Note: the PDK is modified. The flow below ran on IHP SG13G2 with a modified .lib file, in which the cells' delays, pin capacitances and power were randomly rescaled. The results are therefore not those of the original IHP SG13G2. The other PDK files (.lef, .gds, wire RC) are unchanged.

`config.mk`:
```
export PLATFORM = ihp-sg13g2
export DESIGN_NAME = comp_a2_serial
export DESIGN_NICKNAME = d
export VERILOG_FILES = /design/src/rtl/comp_a2_serial.sv
export SDC_FILE = /design/constraint.sdc
export NUM_CORES = 1
export LEC_CHECK = 0
export ABC_CLOCK_PERIOD_IN_PS = 1500
export BUFFER_PORTS_ARGS = -buffer_cell sg13g2_buf_2
export CORE_AREA = 22 22 85 88
export CTS_CLUSTER_DIAMETER = 120
export CTS_CLUSTER_SIZE = 6
export DETAILED_ROUTE_END_ITERATION = 16
export DIE_AREA = 0 0 107 110
export LIB_FILES = /design/modified/sg13g2_stdcell_typ_1p20V_25C.lib
export SYNTH_ARGS = -nofsm -noshare
export SYNTH_HDL_FRONTEND = slang
export SYNTH_SLANG_ARGS = --single-unit
```
`constraint.sdc`:
```
create_clock -name clk -period 1.5 [get_ports clk]
set_input_delay 0.075 -clock clk [delete_from_list [all_inputs] [get_ports clk]]
set_output_delay 0.075 -clock clk [all_outputs]
set_load 0.01 [all_outputs]
```
`src/rtl/comp_a2_serial.sv`:
```
`default_nettype none
// ============================================================================
//  Module   : comp_a2_serial
//  Brief    : Bit-serial two's-complement negator, LSB-first, one bit per
//             clock, valid/ready on both sides, overflow and zero flags.
//             Optional absolute-value mode enabled by COMP_A2_SERIAL_ABS_EN.
//  Revision : 1.0 - initial release
// ============================================================================
module comp_a2_serial #(
    parameter int WIDTH = 4,
    parameter int CNT_W = $clog2(WIDTH)
) (
    input  logic             clk,
    input  logic             rst,
    input  logic             in_valid,
    output logic             in_ready,
    input  logic [WIDTH-1:0] in_data,
`ifdef COMP_A2_SERIAL_ABS_EN
    input  logic             abs_mode,
`endif
    output logic             out_valid,
    input  logic             out_ready,
    output logic [WIDTH-1:0] out_data,
    output logic             ovf,
    output logic             zero,
    output logic             busy
);

    localparam logic [1:0]       c_st_idle  = 2'd0;
    localparam logic [1:0]       c_st_shift = 2'd1;
    localparam logic [1:0]       c_st_done  = 2'd2;
    localparam logic [CNT_W-1:0] c_last     = CNT_W'(WIDTH - 1);

    logic [1:0]       r_state;
    logic [1:0]       w_state_nxt;
    logic [WIDTH-1:0] r_sreg;
    logic [WIDTH-1:0] r_res;
    logic [CNT_W-1:0] r_cnt;
    logic             r_seen;
    logic             r_ovf;
    logic             r_zero;
    logic             w_accept;
    logic             w_consume;
    logic             w_last;
    logic             w_bit;
    logic             w_inv;
    logic             w_res_bit;

    assign w_last    = (r_cnt == c_last);
    assign w_bit     = r_sreg[0];
    assign w_res_bit = w_bit ^ w_inv;

`ifdef COMP_A2_SERIAL_ABS_EN
    // Set when a non-negative operand arrives in abs mode: copy every bit.
    logic r_pass;

    always_ff @(posedge clk) begin
        if (rst) begin
            r_pass <= 1'b0;
        end else if (w_accept) begin
            r_pass <= abs_mode & ~in_data[WIDTH-1];
        end
    end

    assign w_inv = r_seen & ~r_pass;
`else
    assign w_inv = r_seen;
`endif

    always_ff @(posedge clk) begin
        if (rst) begin
            r_state <= c_st_idle;
        end else begin
            r_state <= w_state_nxt;
        end
    end

    always_comb begin
        w_state_nxt = r_state;
        in_ready    = 1'b0;
        out_valid   = 1'b0;
        busy        = 1'b0;
        w_accept    = 1'b0;
        w_consume   = 1'b0;
        case (r_state)
            c_st_idle: begin
                in_ready = 1'b1;
                w_accept = in_valid;
                if (in_valid) begin
                    w_state_nxt = c_st_shift;
                end
            end
            c_st_shift: begin
                busy = 1'b1;
                if (w_last) begin
                    w_state_nxt = c_st_done;
                end
            end
            c_st_done: begin
                busy      = 1'b1;
                out_valid = 1'b1;
                w_consume = out_ready;
                if (out_ready) begin
                    w_state_nxt = c_st_idle;
                end
            end
            default: begin
                w_state_nxt = c_st_idle;
            end
        endcase
    end

    // Datapath: the result register fills from the top so that after WIDTH
    // shifts the first-processed bit sits at bit 0.
    always_ff @(posedge clk) begin
        if (rst) begin
            r_sreg <= '0;
            r_res  <= '0;
            r_cnt  <= '0;
            r_seen <= 1'b0;
            r_ovf  <= 1'b0;
            r_zero <= 1'b0;
        end else begin
            if (w_accept) begin
                r_sreg <= in_data;
                r_cnt  <= '0;
                r_seen <= 1'b0;
            end
            if (r_state == c_st_shift) begin
                r_sreg <= {1'b0, r_sreg[WIDTH-1:1]};
                r_res  <= {w_res_bit, r_res[WIDTH-1:1]};
                r_seen <= r_seen | w_bit;
                r_cnt  <= r_cnt + CNT_W'(1);
                if (w_last) begin
                    // Last bit is the MSB: a lone 1 there is the most negative value.
                    r_ovf  <= w_bit & ~r_seen;
                    r_zero <= ~(r_seen | w_bit);
                end
            end
            if (w_consume) begin
                r_ovf  <= 1'b0;
                r_zero <= 1'b0;
            end
        end
    end

    assign out_data = r_res;
    assign ovf      = r_ovf;
    assign zero     = r_zero;

endmodule
`default_nettype wire

```
`ihp-sg13g2_excerpts/config.mk`:
```
# From ihp-sg13g2/config.mk (excerpt)
# A value set with ?= is a default, which the design's own settings replace.
export DONT_USE_CELLS += \
sg13g2_lgcp_1 \
sg13g2_sighold \
sg13g2_slgcp_1 \
sg13g2_dfrbp_2
export MIN_ROUTING_LAYER    ?= Metal2
export MAX_ROUTING_LAYER    ?= Metal5
```
`ihp-sg13g2_excerpts/tech.lef`:
```
# From ihp-sg13g2/lef/sg13g2_tech.lef (excerpt)
LAYER Metal2
  TYPE ROUTING ;
  DIRECTION VERTICAL ;
  PITCH 0.48 ;
  WIDTH 0.20 ;
END Metal2
LAYER Metal3
  TYPE ROUTING ;
  DIRECTION HORIZONTAL ;
  PITCH 0.42 ;
  WIDTH 0.20 ;
END Metal3
LAYER Metal4
  TYPE ROUTING ;
  DIRECTION VERTICAL ;
  PITCH 0.48 ;
  WIDTH 0.20 ;
END Metal4
LAYER Metal5
  TYPE ROUTING ;
  DIRECTION HORIZONTAL ;
  PITCH 0.42 ;
  WIDTH 0.20 ;
END Metal5
# From ihp-sg13g2/lef/sg13g2_stdcell.lef (excerpt)
SITE CoreSite
  CLASS CORE ;
  SIZE 0.48 BY 3.78 ;
END CoreSite
```
`ihp-sg13g2_excerpts/setRC.tcl`:
```
# From ihp-sg13g2/setRC.tcl (excerpt)
# Resistance in kohm and capacitance in pF, per um of wire. Final timing uses extracted values instead.
set_layer_rc -layer Metal2 -resistance 2.53519E-03 -capacitance 1.69121E-04
set_layer_rc -layer Metal3 -resistance 1.54329E-03 -capacitance 1.82832E-04
set_layer_rc -layer Metal4 -resistance 6.31424E-04 -capacitance 1.66454E-04
set_layer_rc -layer Metal5 -resistance 6.84051E-04 -capacitance 8.57431E-05
set_wire_rc -signal -resistance 2.07259E-03 -capacitance 1.73072E-04
set_wire_rc -clock -resistance 2.48603E-03 -capacitance 1.44812E-04
```
`ihp-sg13g2_excerpts/modified/cells.lib`:
```
/* Modified .lib (not the original IHP SG13G2 values) */
/* An excerpt, not the whole library; the values are the modified ones that the flow read. It holds,
   for a selection of cell families, the type with the most instances after synthesis of the first
   run. It also covers part of the worst setup path after layout of the first run. Delay tables are
   given for some arcs of that path, cut to the rows and columns near its slews and loads. Further
   tables are examples, with their first few index points only. Everything else is left out. */
/* /design/modified/sg13g2_stdcell_typ_1p20V_25C.lib (modified) */
library (sg13g2_stdcell_typ_1p20V_25C) {
  delay_model : table_lookup;
  capacitive_load_unit (1,pf);
  leakage_power_unit : "1pW";
  time_unit : "1ns";
  voltage_unit : "1V";
  nom_voltage : 1.2;
  power_lut_template (POWER_7x7ds1) {
    variable_1 : input_transition_time;
    variable_2 : total_output_net_capacitance;
  }
  lu_table_template (TIMING_DELAY_7x7ds1) {
    variable_1 : input_net_transition;
    variable_2 : total_output_net_capacitance;
  }
  power_lut_template (passive_POWER_7x1ds1) {
    variable_1 : input_transition_time;
  }
  cell (sg13g2_a21oi_1) {
    area : 9.072;
    cell_leakage_power : 90.4368;
    pin (Y) {
      direction : "output";
      function : "!((A1*A2)+B1)";
      max_capacitance : 0.3;
      timing () {
        related_pin : "A1";
        timing_sense : negative_unate;
        timing_type : combinational;
        cell_rise (TIMING_DELAY_7x7ds1) {
          index_1 ("0.0186, 0.0966, 0.174");
          index_2 ("0.001, 0.0234");
          values ( \
            "0.0609833, 0.232314", \
            "0.0944421, 0.274511", \
            "0.112758, 0.309988" \
          );
        }
      }
      internal_power () {
        related_pin : "B1";
        rise_power (POWER_7x7ds1) {
          index_1 ("0.0186, 0.0966, 0.174");
          index_2 ("0.001, 0.0234, 0.039");
          values ( \
            "0.00207249, 0.002486, 0.00244785", \
            "0.00201756, 0.00225601, 0.0023004", \
            "0.00215988, 0.00218527, 0.00224026" \
          );
        }
      }
    }
    pin (A1) {
      direction : "input";
      capacitance : 0.00443046;
    }
    pin (A2) {
      direction : "input";
      capacitance : 0.00448275;
    }
    pin (B1) {
      direction : "input";
      capacitance : 0.00423109;
    }
  }
  cell (sg13g2_and3_1) {
    area : 12.7008;
    cell_leakage_power : 86.5306;
    pin (X) {
      direction : "output";
      function : "(A*B*C)";
      max_capacitance : 0.3;
      timing () {
        related_pin : "A";
        timing_sense : positive_unate;
        timing_type : combinational;
        cell_rise (TIMING_DELAY_7x7ds1) {
          index_1 ("0.0186, 0.0966");
          index_2 ("0.001, 0.0234");
          values ( \
            "0.0890014, 0.163853", \
            "0.120483, 0.19584" \
          );
        }
      }
    }
    pin (A) {
      direction : "input";
      capacitance : 0.00271322;
    }
    pin (B) {
      direction : "input";
      capacitance : 0.00269042;
    }
    pin (C) {
      direction : "input";
      capacitance : 0.00269905;
    }
  }
  cell (sg13g2_buf_1) {
    area : 7.2576;
    cell_leakage_power : 87.1504;
    pin (X) {
      direction : "output";
      function : "A";
      max_capacitance : 0.3;
    }
    pin (A) {
      direction : "input";
      capacitance : 0.00278397;
    }
  }
  cell (sg13g2_buf_2) {
    area : 9.072;
    pin (X) {
      direction : "output";
      function : "A";
      max_capacitance : 0.6;
      timing () {
        related_pin : "A";
        timing_sense : positive_unate;
        timing_type : combinational;
        cell_rise (TIMING_DELAY_7x7ds1) {
          index_1 ("0.0186, 0.0966, 0.174");
          index_2 ("0.001, 0.0468");
          values ( \
            "0.0897093, 0.201923", \
            "0.149613, 0.263557", \
            "0.188373, 0.304686" \
          );
        }
      }
    }
    pin (A) {
      direction : "input";
      capacitance : 0.00322169;
    }
  }
  cell (sg13g2_buf_8) {
    area : 23.5872;
    pin (X) {
      direction : "output";
      function : "A";
      max_capacitance : 2.4;
      timing () {
        related_pin : "A";
        timing_sense : positive_unate;
        timing_type : combinational;
        cell_fall (TIMING_DELAY_7x7ds1) {
          index_1 ("0.0966, 0.174");
          index_2 ("0.001, 0.1872, 0.312");
          values ( \
            "0.160317, 0.267122, 0.324366", \
            "0.199899, 0.310166, 0.367435" \
          );
        }
      }
    }
    pin (A) {
      direction : "input";
      capacitance : 0.0105359;
    }
  }
  cell (sg13g2_dfrbpq_1) {
    area : 48.9888;
    cell_leakage_power : 342.046;
    pin (Q) {
      direction : "output";
      function : "IQ";
      max_capacitance : 0.3;
    }
    pin (CLK) {
      direction : "input";
      capacitance : 0.00307434;
      internal_power () {
        rise_power (passive_POWER_7x1ds1) {
          index_1 ("0.0186, 0.0966, 0.174");
          values ( \
            "0.00994212, 0.00959445, 0.00961821" \
          );
        }
      }
    }
    pin (D) {
      direction : "input";
      capacitance : 0.00157578;
    }
    pin (RESET_B) {
      direction : "input";
      capacitance : 0.00564619;
    }
    ff (IQ,IQN) {
      clear : "RESET_B'";
      clocked_on : "CLK";
      next_state : "D";
    }
  }
  cell (sg13g2_dfrbpq_2) {
    area : 50.8032;
    pin (Q) {
      direction : "output";
      function : "IQ";
      max_capacitance : 0.6;
      timing () {
        related_pin : "CLK";
        timing_sense : non_unate;
        timing_type : rising_edge;
        cell_fall (TIMING_DELAY_7x7ds1) {
          index_1 ("0.0186, 0.0966, 0.174");
          index_2 ("0.001, 0.0468, 0.078");
          values ( \
            "0.233514, 0.320837, 0.369919", \
            "0.286122, 0.373344, 0.422479", \
            "0.321563, 0.408778, 0.457919" \
          );
        }
      }
    }
    pin (CLK) {
      direction : "input";
      capacitance : 0.00308476;
    }
    pin (D) {
      direction : "input";
      capacitance : 0.00157984;
    }
    pin (RESET_B) {
      direction : "input";
      capacitance : 0.0056951;
    }
    ff (IQ,IQN) {
      clear : "RESET_B'";
      clocked_on : "CLK";
      next_state : "D";
    }
  }
  cell (sg13g2_inv_1) {
    area : 5.4432;
    cell_leakage_power : 39.692;
    pin (Y) {
      direction : "output";
      function : "!(A)";
      max_capacitance : 0.3;
      timing () {
        related_pin : "A";
        timing_sense : negative_unate;
        timing_type : combinational;
        cell_rise (TIMING_DELAY_7x7ds1) {
          index_1 ("0.0186, 0.0966, 0.174");
          index_2 ("0.001, 0.0234");
          values ( \
            "0.03496, 0.144325", \
            "0.0677168, 0.216544", \
            "0.0840808, 0.273751" \
          );
        }
      }
    }
    pin (A) {
      direction : "input";
      capacitance : 0.00398576;
    }
  }
  cell (sg13g2_mux2_1) {
    area : 18.144;
    cell_leakage_power : 273.436;
    pin (X) {
      direction : "output";
      function : "(!S*A0)+(S*A1)";
      max_capacitance : 0.3;
      timing () {
        related_pin : "A0";
        timing_sense : positive_unate;
        timing_type : combinational;
        cell_rise (TIMING_DELAY_7x7ds1) {
          index_1 ("0.0186, 0.0966, 0.174");
          index_2 ("0.001, 0.0234, 0.039");
          values ( \
            "0.135307, 0.256255, 0.332279", \
            "0.196129, 0.317647, 0.393837", \
            "0.237519, 0.360566, 0.437001" \
          );
        }
      }
    }
    pin (A0) {
      direction : "input";
      capacitance : 0.0035313;
    }
    pin (A1) {
      direction : "input";
      capacitance : 0.00366345;
    }
    pin (S) {
      direction : "input";
      capacitance : 0.00641389;
    }
  }
  cell (sg13g2_nand2_1) {
    area : 7.2576;
    cell_leakage_power : 90.9951;
    pin (Y) {
      direction : "output";
      function : "!(A*B)";
      max_capacitance : 0.3;
    }
    pin (A) {
      direction : "input";
      capacitance : 0.00291479;
    }
    pin (B) {
      direction : "input";
      capacitance : 0.0030079;
    }
  }
  cell (sg13g2_nand2b_1) {
    area : 9.072;
    pin (Y) {
      direction : "output";
      function : "!(!A_N*B)";
      max_capacitance : 0.3;
      timing () {
        related_pin : "A_N";
        timing_sense : positive_unate;
        timing_type : combinational;
        cell_rise (TIMING_DELAY_7x7ds1) {
          index_1 ("0.0966, 0.174, 0.3294");
          index_2 ("0.001, 0.0234");
          values ( \
            "0.142687, 0.25298", \
            "0.177813, 0.289115", \
            "0.227309, 0.342352" \
          );
        }
      }
    }
    pin (A_N) {
      direction : "input";
      capacitance : 0.0022646;
    }
    pin (B) {
      direction : "input";
      capacitance : 0.00305562;
    }
  }
  cell (sg13g2_nor2b_1) {
    area : 9.072;
    cell_leakage_power : 112.022;
    pin (Y) {
      direction : "output";
      function : "!(A+!B_N)";
      max_capacitance : 0.3;
    }
    pin (A) {
      direction : "input";
      capacitance : 0.00371282;
    }
    pin (B_N) {
      direction : "input";
      capacitance : 0.00287773;
    }
  }
  cell (sg13g2_nor2b_2) {
    area : 12.7008;
    pin (Y) {
      direction : "output";
      function : "!(A+!B_N)";
      max_capacitance : 0.6;
      timing () {
        related_pin : "A";
        timing_sense : negative_unate;
        timing_type : combinational;
        cell_rise (TIMING_DELAY_7x7ds1) {
          index_1 ("0.0186, 0.0966");
          index_2 ("0.001, 0.0468");
          values ( \
            "0.0356374, 0.193625", \
            "0.0595141, 0.234602" \
          );
        }
      }
    }
    pin (A) {
      direction : "input";
      capacitance : 0.007203;
    }
    pin (B_N) {
      direction : "input";
      capacitance : 0.0034042;
    }
  }
  cell (sg13g2_o21ai_1) {
    area : 9.072;
    cell_leakage_power : 69.652;
    pin (Y) {
      direction : "output";
      function : "!((A1+A2)*B1)";
      max_capacitance : 0.3;
      timing () {
        related_pin : "A1";
        timing_sense : negative_unate;
        timing_type : combinational;
        cell_rise (TIMING_DELAY_7x7ds1) {
          index_1 ("0.0186, 0.0966, 0.174");
          index_2 ("0.001, 0.0234, 0.039");
          values ( \
            "0.0955833, 0.319787, 0.473307", \
            "0.136348, 0.366126, 0.520051", \
            "0.162854, 0.405784, 0.560273" \
          );
        }
      }
      internal_power () {
        related_pin : "B1";
        rise_power (POWER_7x7ds1) {
          index_1 ("0.0186, 0.0966");
          index_2 ("0.001, 0.0234, 0.039");
          values ( \
            "0.00162257, 0.00211461, 0.00210731", \
            "0.00147563, 0.00188848, 0.00192582" \
          );
        }
      }
    }
    pin (A1) {
      direction : "input";
      capacitance : 0.00370871;
    }
    pin (A2) {
      direction : "input";
      capacitance : 0.00367466;
    }
    pin (B1) {
      direction : "input";
      capacitance : 0.00353059;
    }
  }
  cell (sg13g2_or2_1) {
    area : 9.072;
    cell_leakage_power : 68.937;
    pin (X) {
      direction : "output";
      function : "(A+B)";
      max_capacitance : 0.3;
      timing () {
        related_pin : "A";
        timing_sense : positive_unate;
        timing_type : combinational;
        cell_rise (TIMING_DELAY_7x7ds1) {
          index_1 ("0.0186, 0.0966");
          index_2 ("0.001, 0.0234");
          values ( \
            "0.0952597, 0.206756", \
            "0.158066, 0.270447" \
          );
        }
      }
    }
    pin (A) {
      direction : "input";
      capacitance : 0.00365375;
    }
    pin (B) {
      direction : "input";
      capacitance : 0.00339974;
    }
  }
  cell (sg13g2_tiehi) {
    area : 7.2576;
    cell_leakage_power : 56.3241;
    pin (L_HI) {
      direction : "output";
      function : "1";
    }
  }
}
```
The following results are with the modified .lib, not the original.
# After elaboration in Yosys (flattened, before gate mapping)
# Index checks and enable logic that the tools add are counted.
[classes]
eq_ne = 6
reduce_logical = 7
n_bitwise = 5
addsub = 1
mux = 15
[ops]
columns = ["op", "count"]
rows = [
  ["2-bit 2-to-1 mux", 5],
  ["1-bit 2-to-1 mux", 7],
  ["3-bit 2-to-1 mux", 2],
  ["2-bit inequality test (second input constant)", 3],
  ["2-bit case mux with 3 select lines", 1],
  ["2-bit OR reduction", 3],
  ["2-bit equality test (second input constant)", 2],
  ["3-bit AND reduction", 1],
  ["2-bit by 1-bit adder with 2-bit output (second input constant)", 1],
  ["2-bit by 1-bit equality test with 1-bit output (second input constant)", 1],
  ["2-bit zero test", 1],
  ["1-bit inverter", 2],
  ["2-bit AND reduction", 1],
  ["2-bit nonzero test", 1],
  ["1-bit bitwise AND", 1],
  ["1-bit OR", 1],
  ["1-bit bitwise XOR", 1],
]
[totals]
in_bits = 8
output_inout_bits = 9
reg_bits = 15

# Depth between registers and ports, before layout
# Gate-level depths: netlist of the first run.
[depth]
word_depth = 4
depth_mapped = 4
mapped_depth_nobuf = 3

# Least setup slack after synthesis of the first run
# OpenSTA, ideal clock, no wires.
[synth_timing]
kind = "flip-flop to flip-flop"
startpoint = "reg r_state[0]"
endpoint = "reg r_ovf, in the netlist ovf"
setup_time_ns = 0.186
arrival_ns = 1.112
stages_incl_launch_ff = 5
required_time_ns = 1.314
path_slack_ns = 0.202
period_less_slack_ns = 1.298
path_cell_list = "dfrbpq_1 buf_8 nor2b_1 nand4_1 a21oi_1"
[synth_via]
elab_chain_cells = 3
[synth_rtl]
columns = ["element", "line", "rtl"]
rows = [
  ["from (decl)", "34", "logic [1:0] r_state;"],
  ["from (signal assigned)", "72", "r_state <= c_st_idle;"],
  ["from (signal assigned)", "74", "r_state <= w_state_nxt;"],
  ["2-bit equality test", "85", "case (r_state)"],
  ["1-bit 2-to-1 mux", "85", ""],
  ["2-bit OR reduction (no line)", "-", ""],
  ["to (signal assigned)", "136", "r_ovf <= w_bit & ~r_seen;"],
  ["to (decl)", "40", "logic r_ovf;"],
]
# Several ways; a longest one is shown, not always the timed one.
# A chain may end at the register's enable or synchronous reset.

# Worst setup path in the final report of the first run
[layout_timing]
startpoint = "reg r_state[0]"
endpoint = "out busy"
[layout_via]
elab_chain_cells = 3
[layout_rtl]
columns = ["element", "line", "rtl"]
rows = [
  ["2-bit by 1-bit equality test with 1-bit output or 2-bit equality test (tied branches)", "85", ""],
  ["2-bit OR reduction (no line) (*)", "-", ""],
  ["1-bit 2-to-1 mux (*)", "85", ""],
  ["to (decl)", "26", "output logic busy"],
]
# Mark *: on every way between the ends. The rest lies on a longest branch, timed or not.

# Cells and area after synthesis of the first run, for the excerpt's cell types
[synth_cells_by_type]
columns = ["lib_cell", "count", "total_area_um2"]
rows = [
  ["dfrbpq_1", 15, 734.8],
  ["a21oi_1", 13, 117.9],
  ["o21ai_1", 10, 90.7],
  ["nand2_1", 7, 50.8],
  ["nand2b_1", 5, 45.4],
  ["nor2b_1", 5, 45.4],
  ["mux2_1", 3, 54.4],
  ["or2_1", 2, 18.1],
  ["buf_1", 2, 14.5],
  ["inv_1", 2, 10.9],
  ["buf_8", 1, 23.6],
  ["and3_1", 1, 12.7],
  ["tiehi", 1, 7.3],
  ["other types (11)", 16, 174.1],
  ["total", 83, 1400.7],
]

# Worst setup path after layout of the first run, arc by arc
# Extracted parasitics: loads include the wires, and delays are computed at the effective capacitance, not at the whole load.
[layout_path_start]
kind = "flip-flop to output port"
launch_clk_at_ns = 0.3363
[layout_path_arcs]
columns = ["lib_cell", "arc", "edges", "wire_delay_in_ns", "input_slew_ns", "fanout", "output_load_pF", "arc_delay_ns"]
rows = [
  ["dfrbpq_2", "CLK to Q", "rise to fall", 0.0000, 0.0875, 5, 0.0406, 0.3551],
  ["buf_8", "A to X", "fall to fall", 0.0004, 0.1045, 5, 0.0238, 0.1774],
  ["nor2b_2", "A to Y", "fall to rise", 0.0002, 0.0432, 4, 0.0166, 0.0987],
  ["nand2b_1", "A_N to Y", "rise to rise", 0.0002, 0.0999, 1, 0.0042, 0.1598],
  ["buf_2", "A to X", "rise to rise", 0.0000, 0.0967, 1, 0.0136, 0.1808],
]
[layout_capture]
arrival_ns = 1.3092
required_time_ns = 1.4250
path_slack_ns = 0.1158

The following results are with the modified .lib, not the original.
==> impl_metrics.yaml, run 1 <==
status:
  outcome: "completed"
pwr:
  p_leak_nw: 140.9
  finalPower_mw: 0.7353
  worst_ir_drop_vdd_mv: 1.632
  power.density_cell_area_nw_per_um2: 417.4
timing:
  rsz_0062_raised_after_global_routing: "no"
  timing.final.max_slew_violations: 0
  fmax_mhz: 722.4
  transition_time_at_the_pin_with_the_least_slew_margin_ns: 0.3806
  report.final.hold_viol_count: 0
  final_min_period_over_clock_period_pct: 92.28
  finalSetupTns_ns: 0
  final_setup_violation_count: 0
  pins_over_their_fanout_limit: 0
  relSlewSlack_pct: 84.82
  finalCriticalPeriod_ns: 1.384
  layout_skew_ns: 0.01367
yosys:
  synth_area_leaders: "dfrbpq_1 52%, a21oi_1 8.4%, o21ai_1 6.5%"
  synth_top_cells_by_count: "15 x dfrbpq_1, 13 x a21oi_1, 10 x o21ai_1"
  synthMuxAreaShare_pct: 3.886
  synth_simple_gate_area_share_pct: 20.99
  postSynthCellCount: 83
  synth-main-ff-cell: "dfrbpq_1"
  post_synth_xor_area_fraction_pct: 0
  syn_avg_cell_area_sq_um: 16.88
  yosys_register_bits: 15
  synthMostInstantiatedCell: "dfrbpq_1"
  synth_comb_area_leader: "simple AND/OR/NAND/NOR gates"
  fraction_of_the_mapped_netlist_area_in_compound_gates_pct: 17.61
  seq_area_frac_synth_pct: 52.46
  ys_types: 24
  synth_largest_area_cell: "dfrbpq_1"
  synth_top_area_share_pct: 52.46
  netlist_area_sq_um: 1401
  yosysWarningCount: 1
routing:
  metal2Wirelength_um: 1533
  routed_via_density: 5.435
  route.vias.total: 674
  post_drt_wl_per_cell_um: 20.01
  wl_metal3_um: 904
  metal4_wirelength_um: 44
  drt_iter0_drc: 54
  postRouteWirelength_um: 2481
  drc_errors: 0
  count_of_antenna_violating_nets_left_after_detailed_routing: 0
  topRoutingLayerUsed: "Metal4"
  first_pass_iters: 4
setup_path:
  cp-end-kind: "primary output"
  criticalPathCategory: "reg -> out"
  cp_num_buf_inv: 2
  worstPathCellList: "buf_8 -> nor2b_2 -> nand2b_1 -> buf_2"
  data_arrival_time_of_the_critical_path_ns: 1.31
  worstSetupStartpointType: "flip-flop"
  slowest_delay_ns: 0.36
  critical_path.top_delay_family: "flip-flops"
  critical_path_peak_fanout: 5
  cpMaxStageDelayCell: "dfrbpq_2"
  cp.required_ns: 1.42
cts:
  postCtsHoldBufs: 0
  htree_num_levels: 2
  clock_latency_ns: 0.34
  cts.root.buffer_cell: "buf_2"
  clock_sinks: 15
  clk_pin_slew_ns: 0.09
  cts_inserted_buffers: 5
  clock_path_buffers: 2
  cts_tree: "built"
min_path:
  min-delay-path-class: "in -> reg"
placement:
  gp_congestion: 0.4531
  placement.cell_area_sq_um: 1678
  dp_wirelength_um: 1956
  buffer_ports.inserted: 16
global_routing:
  grt_pass1_vias: 657
  remaining_global_route_overflow: 0
  maximum_number_of_pins_on_one_net_before_global_route_repair: 9
  groute.usage.overall_pct: 3.217
  grt_pass1_wl_um: 3916
  antenna_violations_before_repair: 0
finish:
  layout.core_utilization_pct: 43.60
  postLayoutCellArea_sq_um: 1762
  fin_nets: 133
  num-fill-cells: 251
  antennaDiodeCount: 0
  syn_to_final_growth_pct: 25.78
  drive_gt1_share_pct: 23.39
floorplanning:
  std_cell_rows: 17
  tapCellCount: 0
  placeableCoreArea_sq_um: 4041
  num_io_pins: 17
  die_x_um: 107
  y_dimension_of_the_die_um: 110
  initial_utilization_pct: 34.67
  design.die.area_sq_um: 11770
run:
  max-cap-violations: 0
[stage by stage]
step	hold WS [ns]	setup WS [ns]	cells
floorplan	0.1490	0.2019	97
global placement	0.3907	0.2149	118
detailed placement	0.4017	0.1526	118
CTS	0.03194	0.02958	123
global route	0.01664	0.0001302	124
finish	0.04423	0.1158	124
[metal layers]
| layer | up-vias | global-route usage, % |
|---|---|---|
| Metal1 | 368 | - |
| Metal2 | 290 | 9.395 |
| Metal3 | 16 | 4.076 |
| Metal4 | 0 | 0 |
| Metal5 | - | 0 |
[repair_timing]
item / CTS / global route
resized for setup: 3 / 3
setup buffers: 0 / 1
setup endpoints to repair: 1 / 3
[final timing paths]
check / startpoint / to / slack (ns) / cells past startpoint
setup / recovery: r_state[0] / busy / 0.12 / 4
hold / removal: rst / r_state[1] / 0.04 / 2
setup reg to reg: r_state[1] / out_data[1] / 0.16 / 4
hold reg to reg: zero / zero / 0.47 / 2
[sequential cells by signal, summed over array words and instances (netlist names)]
signal	flops
out_data	4
ovf	1
r_cnt	2
r_seen	1
r_sreg	4
r_state	2
zero	1
[layout by cell type, fill, tap and decap left out]
master / netlist / layout
nand3_1: 1 / 1
a21o_1: 1 / 1
a22oi_1: 1 / 1
nand2_1: 7 / 7
buf_8: 1 / 2
dfrbpq_1: 15 / 13
mux2_1: 3 / 3
or4_1: 1 / 1
o21ai_1: 10 / 10
inv_1: 2 / 2
nor2_1: 4 / 4
a21oi_1: 13 / 13
nor2b_2: 0 / 1
nand2b_1: 5 / 4
nor2b_1: 5 / 4
or2_1: 2 / 2
and3_1: 1 / 1
dfrbpq_2: 0 / 2
nand3b_1: 3 / 3
nor4_1: 1 / 1
nand4_1: 1 / 1
tiehi: 1 / 15
buf_2: 0 / 23
buf_1: 2 / 6
nand2b_2: 0 / 1
and2_1: 1 / 1
a221oi_1: 1 / 1
[final cells by class]
cell class,count,area (sq um),share of cell area [%]
timing repair buffer,25,244.9,13.90
sequential,15,738.5,41.92
tie,15,108.9,6.179
multi-input combinational,61,604.2,34.29
inverter,2,10.89,0.6179
clock buffer,6,54.43,3.090
[power breakdown]
group	switching (mW)	internal [mW]
sequential	0.0112	0.498
combinational	0.0389	0.0285
clock	0.0957	0.0629
total	0.146	0.589
[cell families (layout without fill, tap and decap cells)]
kind of cell,Yosys count,after routing
other cells,1,15
simple gates,32,32
buf+inv,6,33
flops,15,15
mux,3,3
compound gates,26,26
Power figures use the tool's default switching activity.
==> run 2, diff against run 1 <==
--- a/config.mk
+++ b/config.mk
@@ -5,7 +5,7 @@
 export SDC_FILE = /design/constraint.sdc
 export NUM_CORES = 1
 export LEC_CHECK = 0
-export ABC_CLOCK_PERIOD_IN_PS = 1500
+export ABC_CLOCK_PERIOD_IN_PS = 1240
 export BUFFER_PORTS_ARGS = -buffer_cell sg13g2_buf_2
 export CORE_AREA = 22 22 85 88
 export CTS_CLUSTER_DIAMETER = 120
@@ -13,6 +13,7 @@
 export DETAILED_ROUTE_END_ITERATION = 16
 export DIE_AREA = 0 0 107 110
 export LIB_FILES = /design/modified/sg13g2_stdcell_typ_1p20V_25C.lib
+export SLEW_MARGIN = 20
 export SYNTH_ARGS = -nofsm -noshare
 export SYNTH_HDL_FRONTEND = slang
 export SYNTH_SLANG_ARGS = --single-unit
==> constraint.sdc (replaced) <==
create_clock -name clk -period 1.24 [get_ports clk]
set_input_delay 0.062 -clock clk [delete_from_list [all_inputs] [get_ports clk]]
set_output_delay 0.062 -clock clk [all_outputs]
set_load 0.01 [all_outputs]
The following results are with the modified .lib, not the original.
==> impl_metrics.yaml, run 2 (same netlist as run 1, synthesis figures left out) <==
finish:
  mostFrequentLayoutCell: "buf_2"
  num-fill-cells: 250
  final-seq-area_sq_um: 738.5
  antennaDiodeCount: 0
  drive_gt1_share_pct: 22.46
  postLayoutCellArea_sq_um: 1907
  syn_to_final_growth_pct: 36.14
  multiInputGateArea_sq_um: 607.8
  mostFrequentLayoutCells: "22 x buf_2, 17 x buf_1, 15 x tiehi"
  fin_nets: 145
setup_path:
  startpoint: "r_state[0]"
  critPathCapture: "r_sreg[1]"
  slowest_delay_ns: 0.36
  worstSetupStartpointType: "flip-flop"
  critPathMostFrequentCell: "buf_8"
  worstPathCellList: "buf_8 -> buf_8 -> or2_1 -> nand3b_1 -> a21oi_1"
  crit-reg2reg-launch: "r_state[0]"
  timing.reg2reg.setup_slack_ns: -0.11
  criticalPathCategory: "reg -> reg"
  cp.required_ns: 1.40
  critical_path.reg2reg.endpoint: "r_sreg[1]"
  critical_path_peak_fanout: 6
  cpMaxStageDelayCell: "dfrbpq_2"
  data_arrival_time_of_the_critical_path_ns: 1.51
  cp-end-kind: "flip-flop"
  depth_of_the_worst_register_to_register_path: 5
cts:
  cts_inserted_buffers: 5
  clock_latency_ns: 0.35
  htree_num_levels: 2
  cts_tree: "built"
  cts.root.buffer_cell: "buf_2"
  clock_path_buffers: 2
  clock_sinks: 15
  clk_pin_slew_ns: 0.09
timing:
  pins_over_their_fanout_limit: 0
  report.final.hold_viol_count: 0
  final_min_period_over_clock_period_pct: 108.9
  timing.final.max_slew_violations: 0
  final_setup_violation_count: 13
  transition_time_at_the_pin_with_the_least_slew_margin_ns: 0.2052
  fmax_mhz: 740.7
  relSlewSlack_pct: 91.81
  finalCriticalPeriod_ns: 1.350
  worst_slack_ns: -0.1102
  rsz_0062_raised_after_global_routing: "yes"
  layout_skew_ns: 0.02241
pwr:
  worst_ir_drop_vdd_mv: 4.082
  finalPower_mw: 0.9262
  p_leak_nw: 134.0
  power.density_cell_area_nw_per_um2: 485.7
placement:
  buffer_ports.inserted: 16
  dp_worst_setup_slack_ns: -0.01253
  dp_wirelength_um: 1951
  gp_congestion: 0.4531
  placement.cell_area_sq_um: 1693
floorplanning:
  placeableCoreArea_sq_um: 4041
  num_io_pins: 17
  initial_utilization_pct: 34.67
  die_x_um: 107
  std_cell_rows: 17
  tapCellCount: 0
  y_dimension_of_the_die_um: 110
  design.die.area_sq_um: 11770
run:
  max-cap-violations: 0
global_routing:
  remaining_global_route_overflow: 0
  groute.usage.overall_pct: 3.388
  maximum_number_of_pins_on_one_net_before_global_route_repair: 9
  grt_pass1_vias: 691
  antenna_violations_before_repair: 0
  grt_pass1_wl_um: 4111
routing:
  drc_errors: 0
  routed_via_density: 5.094
  route.vias.total: 703
  first_pass_iters: 4
  postRouteWirelength_um: 2683
  count_of_antenna_violating_nets_left_after_detailed_routing: 0
  drt_iter0_drc: 36
  post_drt_wl_per_cell_um: 19.44
status:
  failed_checks: "setup timing"
  outcome: "complete, but fails checks"
min_path:
  min-delay-path-class: "in -> reg"
==> run 2: critical path, delay by kind of cell (launching register included) <==
kind	cells	cell delay, ns
buffers and inverters	2	0.30
DFF	1	0.36
and+or+nand+nor	2	0.38
AOI/OAI and AO/OA	1	0.14
==> run 2: how the worst min path moves through the flow <==
stage	start	to	slack, ns	cells past startpoint
floorplan	rst	r_seen	0.14	1
global placement	rst	r_cnt[0]	0.38	2
detailed placement	rst	r_cnt[0]	0.39	2
CTS	out_ready	zero	0.07	3
global route	in_valid	r_sreg[3]	0.06	3
finish	out_ready	zero	0.08	3
==> run 2: what timing repair did <==
| item | in CTS | in global routing |
|---|---|---|
| cloned | 0 | 0 |
| setup endpoints to repair | 12 | 13 |
| hold buffers | 2 | 0 |
| setup buffers | 6 | 2 |
| pin swaps | 3 | 6 |
| hold endpoints to repair | 2 | 0 |
| gates resized for setup | 4 | 5 |
==> run 2: metal layers <==
metal / global-route usage, % / wire length (um) / up-vias
Metal1: - / - / 395
Metal2: 9.109 / 1682 / 300
Metal3: 4.904 / 974 / 8
Metal4: 0 / 26 / 0
Metal5: 0 / 0 / -
==> run 2: through the flow <==
stage,setup TNS (ns),hold WS [ns],instances,util [%]
global route,-2.113,0.05914,138,47.19
finish,-0.8586,0.07694,138,47.19
floorplan,0,0.1360,97,-
detailed placement,-0.01253,0.3863,121,41.89
CTS,-1.173,0.06634,137,46.16
global placement,-0.004576,0.3830,121,41.89
==> run 2: area by class of cell <==
class,count,area share [%]
flip-flops and latches,15,38.73
multi-input cells,61,31.87
repair buffers,37,19.51
tie cells,15,5.709
clock buffers,8,3.616
inverters,2,0.5709
==> run 2: where the power goes <==
part	internal, mW	total [mW]	switching (mW)
logic	0.0434	0.0971	0.0537
clock network	0.0905	0.216	0.125
registers	0.602	0.613	0.0117
total	0.735	0.926	0.191
